--- config.mk ---
export PLATFORM = ihp-sg13g2
export DESIGN_NAME = mem_arbiter
export DESIGN_NICKNAME = d
export VERILOG_FILES = /design/src/rtl/mem_arbiter.sv
export SDC_FILE = /design/constraint.sdc
export NUM_CORES = 1
export LEC_CHECK = 0
export BUFFER_PORTS_ARGS = -buffer_cell sg13g2_buf_2
export CORE_MARGIN = 18
export CORE_UTILIZATION = 36
export CTS_BUF_LIST = sg13g2_buf_4 sg13g2_buf_8
export CTS_CLUSTER_SIZE = 4
export DETAILED_ROUTE_END_ITERATION = 8
export PLACE_DENSITY = 0.9
export SLEW_MARGIN = 20
export SYNTH_ARGS = -nofsm -noshare
export SYNTH_HDL_FRONTEND = slang
export SYNTH_SLANG_ARGS = --single-unit
export TNS_END_PERCENT = 100
--- constraint.sdc ---
create_clock -name clk -period 1.7 [get_ports clk]
set_clock_uncertainty 0.05 [all_clocks]
set_input_delay 0.17 -clock clk [delete_from_list [all_inputs] [get_ports clk]]
set_output_delay 0.17 -clock clk [all_outputs]
set_load 0.02 [all_outputs]
--- src/rtl/mem_arbiter.sv ---
// Purpose : round-robin arbiter sharing one single-port fixed-latency memory
//           between the instruction fetch port and the load/store port.
// Latency : grant and mem_en in the request cycle T (combinational from IDLE),
//           rvalid at T+MEM_LATENCY, next grant no earlier than T+MEM_LATENCY+1.
// Backpr. : one access in flight; requests are held by the requester until
//           *_gnt, and are simply not granted while busy (no queueing, no drop).
//
// Ports:
//   clk, rst_n                 clock / asynchronous active-low reset
//   if_req/if_addr -> if_gnt   fetch request, accept strobe
//   if_rvalid/if_rdata         fetch data pulse (rdata 0 when not valid)
//   ls_req/ls_we/ls_addr/ls_wdata -> ls_gnt   load/store request, accept strobe
//   ls_rvalid/ls_rdata         load data / store completion pulse
//   mem_en/mem_we/mem_addr/mem_wdata, mem_rdata   memory side
//   busy                       transaction in flight
module mem_arbiter #(
    parameter int ADDR_WIDTH  = 8,
    parameter int DATA_WIDTH  = 32,
    parameter int MEM_LATENCY = 1
) (
    input  logic                  clk,
    input  logic                  rst_n,
    input  logic                  if_req,
    input  logic [ADDR_WIDTH-1:0] if_addr,
    output logic                  if_gnt,
    output logic                  if_rvalid,
    output logic [DATA_WIDTH-1:0] if_rdata,
    input  logic                  ls_req,
    input  logic                  ls_we,
    input  logic [ADDR_WIDTH-1:0] ls_addr,
    input  logic [DATA_WIDTH-1:0] ls_wdata,
    output logic                  ls_gnt,
    output logic                  ls_rvalid,
    output logic [DATA_WIDTH-1:0] ls_rdata,
    output logic                  mem_en,
    output logic                  mem_we,
    output logic [ADDR_WIDTH-1:0] mem_addr,
    output logic [DATA_WIDTH-1:0] mem_wdata,
    input  logic [DATA_WIDTH-1:0] mem_rdata,
    output logic                  busy
);

    typedef enum logic {
        IDLE = 1'b0,
        WAIT = 1'b1
    } state_t;

    localparam logic       OWN_IF   = 1'b0;
    localparam logic       OWN_LS   = 1'b1;
    localparam logic [3:0] CNT_LAST = 4'(MEM_LATENCY);

    state_t     state_q, state_d;
    logic [3:0] cnt_q, cnt_d;
    logic       owner_q, owner_d;
    logic       last_grant_q, last_grant_d;
    logic       we_q, we_d;     // owner's access is a store

    logic       pick_ls;
    logic       grant;
    logic       done;

    // On contention the port that did not win last time goes first.
    always_comb begin
        if (if_req && ls_req) begin
            pick_ls = (last_grant_q == OWN_IF);
        end else begin
            pick_ls = ls_req;
        end
    end

    // rst_n gating keeps every output quiet while reset is held, even though
    // the grant path is combinational from the request inputs.
    assign grant = rst_n && (state_q == IDLE) && (if_req || ls_req);
    assign done  = rst_n && (state_q == WAIT) && (cnt_q == CNT_LAST);

    assign if_gnt    = grant && !pick_ls;
    assign ls_gnt    = grant && pick_ls;
    assign mem_en    = grant;
    assign mem_we    = ls_gnt && ls_we;
    assign mem_addr  = grant ? (pick_ls ? ls_addr : if_addr) : '0;
    assign mem_wdata = mem_we ? ls_wdata : '0;

    assign if_rvalid = done && (owner_q == OWN_IF);
    assign ls_rvalid = done && (owner_q == OWN_LS);
    assign if_rdata  = if_rvalid ? mem_rdata : '0;
    // A store completes with a pulse but carries no data.
    assign ls_rdata  = (ls_rvalid && !we_q) ? mem_rdata : '0;
    assign busy      = rst_n && (state_q == WAIT);

    always_comb begin
        state_d      = state_q;
        cnt_d        = cnt_q;
        owner_d      = owner_q;
        last_grant_d = last_grant_q;
        we_d         = we_q;
        case (state_q)
            IDLE: begin
                if (grant) begin
                    state_d      = WAIT;
                    cnt_d        = 4'd1;
                    owner_d      = pick_ls;
                    last_grant_d = pick_ls;
                    we_d         = pick_ls && ls_we;
                end
            end
            WAIT: begin
                if (done) begin
                    state_d = IDLE;
                    cnt_d   = 4'd0;
                end else begin
                    cnt_d   = cnt_q + 4'd1;
                end
            end
            default: state_d = IDLE;
        endcase
    end

    always_ff @(posedge clk or negedge rst_n) begin
        if (!rst_n) begin
            state_q      <= IDLE;
            cnt_q        <= 4'd0;
            owner_q      <= OWN_IF;
            last_grant_q <= OWN_LS;
            we_q         <= 1'b0;
        end else begin
            state_q      <= state_d;
            cnt_q        <= cnt_d;
            owner_q      <= owner_d;
            last_grant_q <= last_grant_d;
            we_q         <= we_d;
        end
    end

endmodule

--- ihp-sg13g2_excerpts/config.mk ---
# Excerpt of ihp-sg13g2/config.mk
# The design's config.mk overrides what is set with ?=.
export DONT_USE_CELLS += \
sg13g2_lgcp_1 \
sg13g2_sighold \
sg13g2_slgcp_1 \
sg13g2_dfrbp_2
export IO_PLACER_V ?= Metal2
export IO_PLACER_H ?= Metal3
export MIN_ROUTING_LAYER    ?= Metal2
export MAX_ROUTING_LAYER    ?= Metal5
--- ihp-sg13g2_excerpts/tech.lef ---
# Excerpt of ihp-sg13g2/lef/sg13g2_tech.lef
LAYER Metal2
  TYPE ROUTING ;
  DIRECTION VERTICAL ;
  PITCH 0.48 ;
  WIDTH 0.20 ;
END Metal2
LAYER Metal3
  TYPE ROUTING ;
  DIRECTION HORIZONTAL ;
  PITCH 0.42 ;
  WIDTH 0.20 ;
END Metal3
LAYER Metal4
  TYPE ROUTING ;
  DIRECTION VERTICAL ;
  PITCH 0.48 ;
  WIDTH 0.20 ;
END Metal4
LAYER Metal5
  TYPE ROUTING ;
  DIRECTION HORIZONTAL ;
  PITCH 0.42 ;
  WIDTH 0.20 ;
END Metal5
# Excerpt of ihp-sg13g2/lef/sg13g2_stdcell.lef
SITE CoreSite
  CLASS CORE ;
  SIZE 0.48 BY 3.78 ;
END CoreSite
--- ihp-sg13g2_excerpts/setRC.tcl ---
# Excerpt of ihp-sg13g2/setRC.tcl
# kohm/um and pF/um, for estimates until the routed wires are extracted.
set_layer_rc -layer Metal2 -resistance 2.53519E-03 -capacitance 1.69121E-04
set_layer_rc -layer Metal3 -resistance 1.54329E-03 -capacitance 1.82832E-04
set_layer_rc -layer Metal4 -resistance 6.31424E-04 -capacitance 1.66454E-04
set_layer_rc -layer Metal5 -resistance 6.84051E-04 -capacitance 8.57431E-05
set_wire_rc -signal -resistance 2.07259E-03 -capacitance 1.73072E-04
set_wire_rc -clock -resistance 2.48603E-03 -capacitance 1.44812E-04
--- ihp-sg13g2_excerpts/cells.lib ---
/* An excerpt, not the whole library; the values are those that the flow read. Cells: for some kinds
   of gate, the type with the most total area after synthesis (run 1). It also covers part of the
   worst setup path after synthesis (run 1). Some of that path's arcs have their delay table, with
   only the index points near the path's slews and loads. Everything else is left out. */
/* ihp-sg13g2/lib/sg13g2_stdcell_typ_1p20V_25C.lib */
library (sg13g2_stdcell_typ_1p20V_25C) {
  delay_model : table_lookup;
  capacitive_load_unit (1,pf);
  leakage_power_unit : "1pW";
  time_unit : "1ns";
  voltage_unit : "1V";
  nom_temperature : 25;
  nom_voltage : 1.2;
  operating_conditions (sg13g2_stdcell_typ_1p20V_25C) {
    process : 1;
    temperature : 25;
    voltage : 1.2;
  }
  lu_table_template (TIMING_DELAY_7x7ds1) {
    variable_1 : input_net_transition;
    variable_2 : total_output_net_capacitance;
  }
  cell (sg13g2_and2_1) {
    area : 9.072;
    cell_leakage_power : 137.61;
    pin (X) {
      direction : "output";
      function : "(A*B)";
      timing () {
        related_pin : "B";
        timing_sense : positive_unate;
        timing_type : combinational;
        cell_rise (TIMING_DELAY_7x7ds1) {
          index_1 ("0.0186, 0.0966");
          index_2 ("0.001, 0.0234, 0.039");
          values ( \
            "0.0708644, 0.139707, 0.183297", \
            "0.101782, 0.171414, 0.21506" \
          );
        }
      }
    }
    pin (A) {
      direction : "input";
      capacitance : 0.00254256;
      rise_capacitance : 0.00254437;
      fall_capacitance : 0.00254074;
    }
    pin (B) {
      direction : "input";
      capacitance : 0.00253612;
      rise_capacitance : 0.0025895;
      fall_capacitance : 0.00248274;
    }
  }
  cell (sg13g2_buf_8) {
    area : 23.5872;
    cell_leakage_power : 692.69;
    pin (X) {
      direction : "output";
      function : "A";
      timing () {
        related_pin : "A";
        timing_sense : positive_unate;
        timing_type : combinational;
        cell_rise (TIMING_DELAY_7x7ds1) {
          index_1 ("0.3294, 0.6408");
          index_2 ("0.001, 0.1872, 0.312");
          values ( \
            "0.153844, 0.234287, 0.277558", \
            "0.202884, 0.292883, 0.335451" \
          );
        }
      }
    }
    pin (A) {
      direction : "input";
      capacitance : 0.00856578;
      rise_capacitance : 0.00870885;
      fall_capacitance : 0.00842272;
    }
  }
  cell (sg13g2_dfrbpq_1) {
    area : 48.9888;
    cell_leakage_power : 510.516;
    pin (Q) {
      direction : "output";
      function : "IQ";
      timing () {
        related_pin : "CLK";
        timing_sense : non_unate;
        timing_type : rising_edge;
        cell_fall (TIMING_DELAY_7x7ds1) {
          index_1 ("0.0186, 0.0966, 0.174");
          index_2 ("0.001, 0.0234");
          values ( \
            "0.154285, 0.209118", \
            "0.191894, 0.246853", \
            "0.217177, 0.272107" \
          );
        }
      }
    }
    pin (CLK) {
      direction : "input";
      capacitance : 0.00276968;
      rise_capacitance : 0.00296935;
      fall_capacitance : 0.00253673;
    }
    pin (D) {
      direction : "input";
      capacitance : 0.00141962;
      rise_capacitance : 0.00140953;
      fall_capacitance : 0.00142972;
    }
    pin (RESET_B) {
      direction : "input";
      capacitance : 0.00508666;
      rise_capacitance : 0.00509659;
      fall_capacitance : 0.00507838;
    }
    ff (IQ,IQN) {
      clear : "RESET_B'";
      clocked_on : "CLK";
      next_state : "D";
    }
  }
  cell (sg13g2_nor4_2) {
    area : 21.7728;
    pin (Y) {
      direction : "output";
      function : "!(A+B+C+D)";
      timing () {
        related_pin : "C";
        timing_sense : negative_unate;
        timing_type : combinational;
        cell_rise (TIMING_DELAY_7x7ds1) {
          index_1 ("0.0186, 0.0966, 0.174");
          index_2 ("0.001, 0.0468");
          values ( \
            "0.0914896, 0.366506", \
            "0.115165, 0.392629", \
            "0.13108, 0.416917" \
          );
        }
      }
    }
    pin (A) {
      direction : "input";
      capacitance : 0.00575888;
      rise_capacitance : 0.00569235;
      fall_capacitance : 0.0058254;
    }
    pin (B) {
      direction : "input";
      capacitance : 0.00571716;
      rise_capacitance : 0.00569981;
      fall_capacitance : 0.0057345;
    }
    pin (C) {
      direction : "input";
      capacitance : 0.00567206;
      rise_capacitance : 0.00570015;
      fall_capacitance : 0.00564397;
    }
    pin (D) {
      direction : "input";
      capacitance : 0.00553397;
      rise_capacitance : 0.00571868;
      fall_capacitance : 0.00534926;
    }
  }
  cell (sg13g2_o21ai_1) {
    area : 9.072;
    cell_leakage_power : 126.64;
    pin (Y) {
      direction : "output";
      function : "!((A1+A2)*B1)";
    }
    pin (A1) {
      direction : "input";
      capacitance : 0.00337155;
      rise_capacitance : 0.00346418;
      fall_capacitance : 0.00327892;
    }
    pin (A2) {
      direction : "input";
      capacitance : 0.0033406;
      rise_capacitance : 0.00352754;
      fall_capacitance : 0.00315366;
    }
    pin (B1) {
      direction : "input";
      capacitance : 0.00320963;
      rise_capacitance : 0.00329962;
      fall_capacitance : 0.00311964;
    }
  }
}
The excerpt's cells in the synthesized netlist (run 1).
Cells by type: and2_1 (number 97, area of all instances 880.0 um2); dfrbpq_1 (number 8, area of all instances 391.9 um2); buf_8 (number 6, area of all instances 141.5 um2); o21ai_1 (number 13, area of all instances 117.9 um2); nor4_2 (number 2, area of all instances 43.5 um2); types not in the excerpt (18) (number 56, area of all instances 504.4 um2); all cells (number 182, area of all instances 2079.3 um2).

Worst setup path after synthesis (run 1), arc by arc. No wires, ideal clock.

Kind: register to output. Clock arrival at the launching flip-flop: 0.0000 ns.

Arcs: dfrbpq_1 (timing arc CLK -> Q, edge in and out rise -> fall, input slew 0.0000 ns, output load 0.0137 pF, cell delay 0.1763 ns, arrival at the output 0.1763 ns); nand2b_2 (timing arc A_N -> Y, edge in and out fall -> fall, input slew 0.0508 ns, output load 0.0171 pF, cell delay 0.1366 ns, arrival at the output 0.3130 ns); nor4_2 (timing arc C -> Y, edge in and out fall -> rise, input slew 0.0730 ns, output load 0.0339 pF, cell delay 0.3067 ns, arrival at the output 0.6197 ns); buf_8 (timing arc A -> X, edge in and out rise -> rise, input slew 0.3406 ns, output load 0.0433 pF, cell delay 0.1740 ns, arrival at the output 0.7937 ns); and2_1 (timing arc B -> X, edge in and out rise -> rise, input slew 0.0483 ns, output load 0.0200 pF, cell delay 0.1413 ns, arrival at the output 0.9350 ns).

Arrival time: 0.9350 ns. Required time: 1.4800 ns. Setup slack: 0.5450 ns.

==> results of run 1 <==
-- critical path, delay by kind of cell, from the launching register on --
family | cells | cell delay [ps]
simple gates | 3 | 550
flops | 1 | 200
buf+inv | 3 | 390
-- Yosys cell counts, drive strengths merged --
cell	instances
nor3	1
nor4	2
inv	14
xor2	2
buf	14
and3	1
a21o	2
dfrbpq	8
o21ai	13
nor2b	2
and2	97
a21oi	2
nand2	4
nand2b	4
or2	1
mux2	1
nand4	8
and4	1
nand3	5
-- registers in the layout (all words and copies together) (netlist names) --
register,count
cnt_q,4
last_grant_q,1
owner_q,1
state_q,1
we_q,1
-- layer usage --
layer | part of all wire | track usage | vias to the layer above | wire length (um)
Metal1 | - | - | 983 | -
Metal5 | 0 | 0 | - | 0
Metal4 | 0.0021 | 0 | 0 | 20
Metal3 | 0.60 | 0.198 | 8 | 5630
Metal2 | 0.39 | 0.189 | 747 | 3660
-- per-stage QoR --
stage	utilization	instance area, sq um	worst slack [ps]	hold WS [ps]	power [mW]
2_1_floorplan	-	2080	545	217	0.816
3_3_place_gp	0.698	3780	322	245	1.02
3_5_place_dp	0.698	3780	289	248	1.04
4_1_cts	0.706	3820	152	165	1.14
5_1_grt	0.706	3820	41.9	163	1.22
6_report	0.706	3820	181	167	1.14
-- cells in the final DEF, fill, tap and decap left out, drive strengths merged --
| cell | instances |
|---|---|
| nor3 | 1 |
| a21oi | 2 |
| a21o | 2 |
| xor2 | 2 |
| inv | 14 |
| mux2 | 1 |
| and3 | 1 |
| buf | 217 |
| or2 | 1 |
| and4 | 1 |
| o21ai | 13 |
| nand3 | 5 |
| nand2 | 4 |
| dfrbpq | 8 |
| and2 | 97 |
| nand4 | 8 |
| nor2b | 2 |
| nor4 | 2 |
| nand2b | 4 |
-- power breakdown --
group / total (mW) / switching, mW / internal, mW
logic: 0.611 / 0.329 / 0.282
clock network: 0.105 / 0.0402 / 0.0644
registers: 0.422 / 0.0496 / 0.372
total: 1.14 / 0.419 / 0.718
-- final cells by class --
cell class / count / area share
Inverter: 14 / 0.0199
Clock buffer: 3 / 0.0114
Timing Repair Buffer: 214 / 0.499
Multi-Input combinational cell: 146 / 0.367
Sequential cell: 8 / 0.103
-- kinds of logic after synthesis --
logic type / after synthesis
simple gates: 126
buf+inv: 28
compound gates: 17
flops: 8
xor+xnor: 2
mux: 1
-- worst min-delay path by stage --
stage                                   from                  endpoint  slack [ps]  depth (start not counted)
global route                           rst_n       owner_q$_DFFE_PN0P_         160                          1
finish                                 rst_n       owner_q$_DFFE_PN0P_         170                          1
CTS                                    rst_n       owner_q$_DFFE_PN0P_         160                          1
detailed placement  last_grant_q$_DFFE_PN1P_  last_grant_q$_DFFE_PN1P_         250                          2
floorplan                              rst_n      cnt_q[0]$_DFFE_PN0P_         220                          0
global placement    last_grant_q$_DFFE_PN1P_  last_grant_q$_DFFE_PN1P_         240                          2
==> summary.md, run 1 <==
| Metric | Value |
|---|---|
| Worst Setup EP | `ls_rdata[1]` |
| Critical R2R Capture | `owner_q$_DFFE_PN0P_` |
| GR Util All Layers | `0.0975` |
| Final setup violation count | `0` |
| Drt total wl | `9.31 mm` |
| Core Area | `5410 sq um` |
| Die width | `112 um` |
| DP Wirelength | `8.53 mm` |
| Routed length per instance | `24.2 um` |
| Number of max-cap violations | `0` |
| CTS Buf Count | `3` |
| Cts repair resizes | `0` |
| Compound-Gate Fraction of Synth Area | `0.0777` |
| PortBufs | `195` |
| DRC viols | `0` |
| Critical-path top delay cell | `nor4_2` |
| Mapped Cells | `182` |
| GP Congestion | `0.633` |
| Least-Margin Pin Slew | `305 ps` |
| Maximum number of pins on one net before global-route repair | `9` |
| Register bit total from synthesis | `8` |
| Number of inserted diodes | `0` |
| Worst-skew pair later-pin latency | `160 ps` |
| Die height | `112 um` |
| Final ANT Viol Nets | `0` |
| Hold Violations, Final | `0` |
| Starting Density | `0.384` |
| Post-Layout Cell Count | `385` |
| Die ar. | `12500 sq um` |
| Mux contribution to synthesized area | `0.00873` |
| Clock tree from TritonCTS | `built` |
| Initial antenna violation count | `0` |
| Largest buffer count on any clock path | `2` |
| Post-synth top area share | `0.423` |
| Remaining Overflow, GRT | `0` |
| RSZ-0062 raised after global routing | `false` |
| Vias in the first global route | `1864` |
| Worst Setup End Kind | `output port` |
| Share of layout cells above drive strength 1 | `0.527` |
| Clk slew on worst S/H paths | `30 ps` |
| Worst setup path start | `cnt_q[1]$_DFFE_PN0P_` |
| Worst-path maximum fanout | `8` |
| Seq/Total Area, Yosys | `0.188` |
| Synthesis warning total | `1` |
| Req. time, crit path | `1480 ps` |
| Largest cells by area after synthesis | `and2_1 (42%), dfrbpq_1 (19%), buf_8 (6.8%)` |
| Hold_buf cts | `0` |
| First-pass GRT wire length | `13.2 mm` |
| I/O pins | `196` |
| Area of the multi-input gates | `1400 sq um` |
| Critical path startpoint category | `register` |
| Number of fill cells | `284` |
| Worst R2R Setup Slack | `620 ps` |
| Mean Syn Cell Area | `11.4 sq um` |
| Setup TNS Final | `0 ps` |
| Critical-path cell list | `nand2b_2 -> nor4_2 -> buf_1 -> buf_2 -> and2_1 -> buf_2` |
| Slew headroom | `0.878` |
| Distinct cells, synth | `23` |
| Leak Pwr | `132 nW` |
| DR pass1 iterations | `4` |
| CTS H-tree depth | `1` |
| Pwr/cell area | `298 nW/um^2` |
| Peak Freq | `659 MHz` |
| Synth-to-Final Area Change | `83.9%` |
| Min Tclk post-route | `1520 ps` |
| Simple-gate share of the synthesized area | `0.574` |
| Sequential Area | `392 sq um` |
| Via Count | `1738` |
| Cell mode on critical path | `buf_2` |
| Largest family of logic cells by synthesized area | `simple AND/OR/NAND/NOR gates` |
| Num tapcells | `0` |
| 1st-iter DRT viols | `109` |
| XOR/XNOR Fraction of Synth Area | `0.0140` |
| Crit path largest cell delay | `300 ps` |
| Root buf cell | `buf_4` |
| RR Startpoint | `state_q$_DFF_PN0_` |
| Setup bufs post-CTS | `0` |
| CTS sink count | `8` |
| Dpl cells | `382` |
| Final Slew Violations | `0` |
| HP Class | `in2async` |
| Syn Nets | `267` |
| Vias per inst | `4.51` |
| Synth area leader | `and2_1` |
| Outcome | `finished clean` |
| Max-fanout violation count | `0` |
| WS Path Type | `reg2out` |
| VDD IR max | `1.79 mV` |
| Row count | `19` |
| Reg2reg path depth | `5` |
| Nets | `472` |
| Mapped Area | `2080 sq um` |
| Critical Path AT | `1300 ps` |
| Crit share post-route | `0.893` |
No activity file was read; power rests on OpenSTA's default activity.
==> inputs of run 2 (changes only) <==
--- a/config.mk
+++ b/config.mk
@@ -5,13 +5,13 @@
 export SDC_FILE = /design/constraint.sdc
 export NUM_CORES = 1
 export LEC_CHECK = 0
-export BUFFER_PORTS_ARGS = -buffer_cell sg13g2_buf_2
-export CORE_MARGIN = 18
-export CORE_UTILIZATION = 36
+export CORE_AREA = 18 18 81 84
 export CTS_BUF_LIST = sg13g2_buf_4 sg13g2_buf_8
 export CTS_CLUSTER_SIZE = 4
 export DETAILED_ROUTE_END_ITERATION = 8
-export PLACE_DENSITY = 0.9
+export DIE_AREA = 0 0 99 102
+export DONT_BUFFER_PORTS = 1
+export PLACE_DENSITY = 0.69
 export SLEW_MARGIN = 20
 export SYNTH_ARGS = -nofsm -noshare
 export SYNTH_HDL_FRONTEND = slang
==> run 2 against run 1 <==
  * Via count shrank 31%
  * Register-to-register slack gained 160 ps
  * Sequential share of layout area grew 8.4 points
  * Non-clock buffer count shrank 194
  * Critical endpoint is now if_rdata[21]
  * Die area shrank 19%
  * Largest cell class is now multi-input gates
  * Final area shrank 45%
==> summary.md, run 2 (same netlist as run 1, synthesis figures left out) <==
| Metric | Value |
|---|---|
| Outcome | `finished clean` |
| VDD IR max | `3.87 mV (+120%)` |
| RSZ-0062 raised after global routing | `false` |
| Starting Density | `0.519 (+0.134)` |
| Row count | `17 (-2)` |
| Die width | `99 um (-12%)` |
| Synth-to-Final Area Change | `1.31%` |
| Most common cell after layout, fill and taps aside | `and2_1` |
| WS Path Type | `reg2out` |
| Core Area | `4010 sq um (-26%)` |
| Pre-CTS WS | `184 ps (-105 ps)` |
| Critical Path AT | `1360 ps (+60 ps)` |
| Critical path startpoint category | `register` |
| HP Class | `in2async` |
| GR Util All Layers | `0.0872 (-0.0103)` |
| I/O pins | `196 (unchanged)` |
| Die height | `102 um (-8.9%)` |
| Final Slew Violations | `0 (unchanged)` |
| Via Count | `1201 (-31%)` |
| Number of max-cap violations | `0 (unchanged)` |
| Core Util, Final | `0.525 (-0.181)` |
| Req. time, crit path | `1480 ps (about the same)` |
| Drt total wl | `7.20 mm (-23%)` |
| Nets | `278 (-41%)` |
| Dpl cells | `185 (-52%)` |
| Critical R2R Capture | `we_q$_DFFE_PN0P_` |
| Worst Setup End Kind | `output port` |
| Vias in the first global route | `1101 (-41%)` |
| Largest buffer count on any clock path | `2 (unchanged)` |
| Worst R2R Setup Slack | `780 ps (+160 ps)` |
| Min Tclk post-route | `1580 ps (+58.4 ps)` |
| CTS sink count | `8 (unchanged)` |
| Routed length per instance | `37.7 um (+56%)` |
| Routed length on Metal2 | `4.05 mm (+11%)` |
| Hold_buf cts | `0 (unchanged)` |
| DRC viols | `0 (unchanged)` |
| Least-Margin Pin Slew | `284 ps (-21.1 ps)` |
| First-pass GRT wire length | `9.70 mm (-26%)` |
| Crit share post-route | `0.928 (+0.0344)` |
| Setup TNS Final | `0 ps (unchanged)` |
| 1st-iter DRT viols | `76 (-30%)` |
| Most frequent cells in the layout | `and2_1 (97), inv_1 (14), o21ai_1 (13), buf_1 (13)` |
| DP Area | `2030 sq um (-46%)` |
| Switching share of total power | `0.381 (+0.0130)` |
| Num tapcells | `0 (unchanged)` |
| Vias per inst | `6.29 (+39%)` |
| Psw | `376 uW (-10%)` |
| PortBufs | `0 (-100%)` |
| Die ar. | `10100 sq um (-19%)` |
| Setup WS post-layout | `123 ps (-58.4 ps)` |
| Final setup violation count | `0 (unchanged)` |
| Max-fanout violation count | `0 (unchanged)` |
| Final ANT Viol Nets | `0 (unchanged)` |
| Peak Freq | `634 MHz (-3.7%)` |
| DR pass1 iterations | `4 (unchanged)` |
| Hold Worst Slack | `52.8 ps (-114 ps)` |
| Hold Violations, Final | `0 (unchanged)` |
| Metal4 WL | `81 um (+310%)` |
| Number of inserted diodes | `0 (unchanged)` |
| Slew headroom | `0.887 (+0.00840)` |
| Clk slew on worst S/H paths | `30 ps (about the same)` |
| DR WL Metal3 | `3.07 mm (-45%)` |
| GP Congestion | `0.573 (-9.4%)` |
| Initial antenna violation count | `0 (unchanged)` |
| Post-Layout Cell Count | `191 (-50%)` |
| Tot Pwr | `985 uW (-13%)` |
| Reg2reg path depth | `3 (-2)` |
| Worst-path maximum fanout | `8 (unchanged)` |
| Worst-skew pair later-pin latency | `160 ps (about the same)` |
| Internal | `609 uW (-15%)` |
| Gate power share | `0.464 (-0.073)` |
| Share of layout cells above drive strength 1 | `0.0733 (-0.454)` |
| Post-route cell area | `2110 sq um (-45%)` |
| Pwr/cell area | `467 nW/um^2 (+57%)` |
| Remaining Overflow, GRT | `0 (unchanged)` |
| Maximum number of pins on one net before global-route repair | `14 (+5)` |
| Part of the power in registers | `0.430 (+0.059)` |
| Max reg flops | `4 (unchanged)` |
| Clock power frac | `0.106 (+0.014)` |
| CTS H-tree depth | `1 (unchanged)` |
| Clock tree from TritonCTS | `built` |
| CTS Buf Count | `3 (unchanged)` |
| Largest Register | `cnt_q` |
| RR Startpoint | `state_q$_DFF_PN0_` |
| DP Wirelength | `6.68 mm (-22%)` |
| Root buf cell | `buf_4` |
| Leak Pwr | `131 nW (-0.33%)` |
run 2: how the worst max path moves through the flow:
stage / start / end / slack, ps / cells after the start
final: cnt_q[1]$_DFFE_PN0P_ / if_rdata[21] / 120 / 7
after global routing: cnt_q[0]$_DFFE_PN0P_ / if_rdata[31] / 20 / 7
after CTS: cnt_q[1]$_DFFE_PN0P_ / ls_rdata[28] / 2 / 7
after detailed placement: cnt_q[1]$_DFFE_PN0P_ / ls_rdata[28] / 180 / 7
after global placement: cnt_q[1]$_DFFE_PN0P_ / ls_rdata[24] / 260 / 7
after floorplan: cnt_q[1]$_DFFE_PN0P_ / if_rdata[22] / 550 / 4
run 2: critical path, stage by stage (launching register included):
cell and delay (ps):
dfrbpq_1 200, nand2b_2 150, nor4_2 140, buf_2 150, buf_8 100, buf_2 100
buf_1 160, and2_1 180
run 2: cell type report:
| cell class | instances | area, sq um |
|---|---|---|
| Fill cell | 229 | 1900 |
| Multi-Input combinational cell | 146 | 1400 |
| Sequential cell | 8 | 392 |
| Timing Repair Buffer | 20 | 192 |
| Inverter | 14 | 76.2 |
| Clock buffer | 3 | 43.5 |
run 2: timing repair:
item,in CTS,in global routing
setup buffers,0,3
setup endpoints to repair,0,8
gates resized for setup,0,3
run 2: routing by layer:
metal   share of wire  track usage
Metal3           0.43        0.126
Metal2           0.56        0.234
Metal5              0            0
Metal4          0.011            0
run 2: power by group through the flow:
stage / combinational [mW] / sequential, mW / clock (mW)
5_1_grt: 0.500 / 0.429 / 0.112
3_5_place_dp: 0.449 / 0.425 / 0
3_3_place_gp: 0.436 / 0.420 / 0
4_1_cts: 0.452 / 0.422 / 0.105
2_1_floorplan: 0.404 / 0.412 / 0
6_report: 0.457 / 0.423 / 0.104
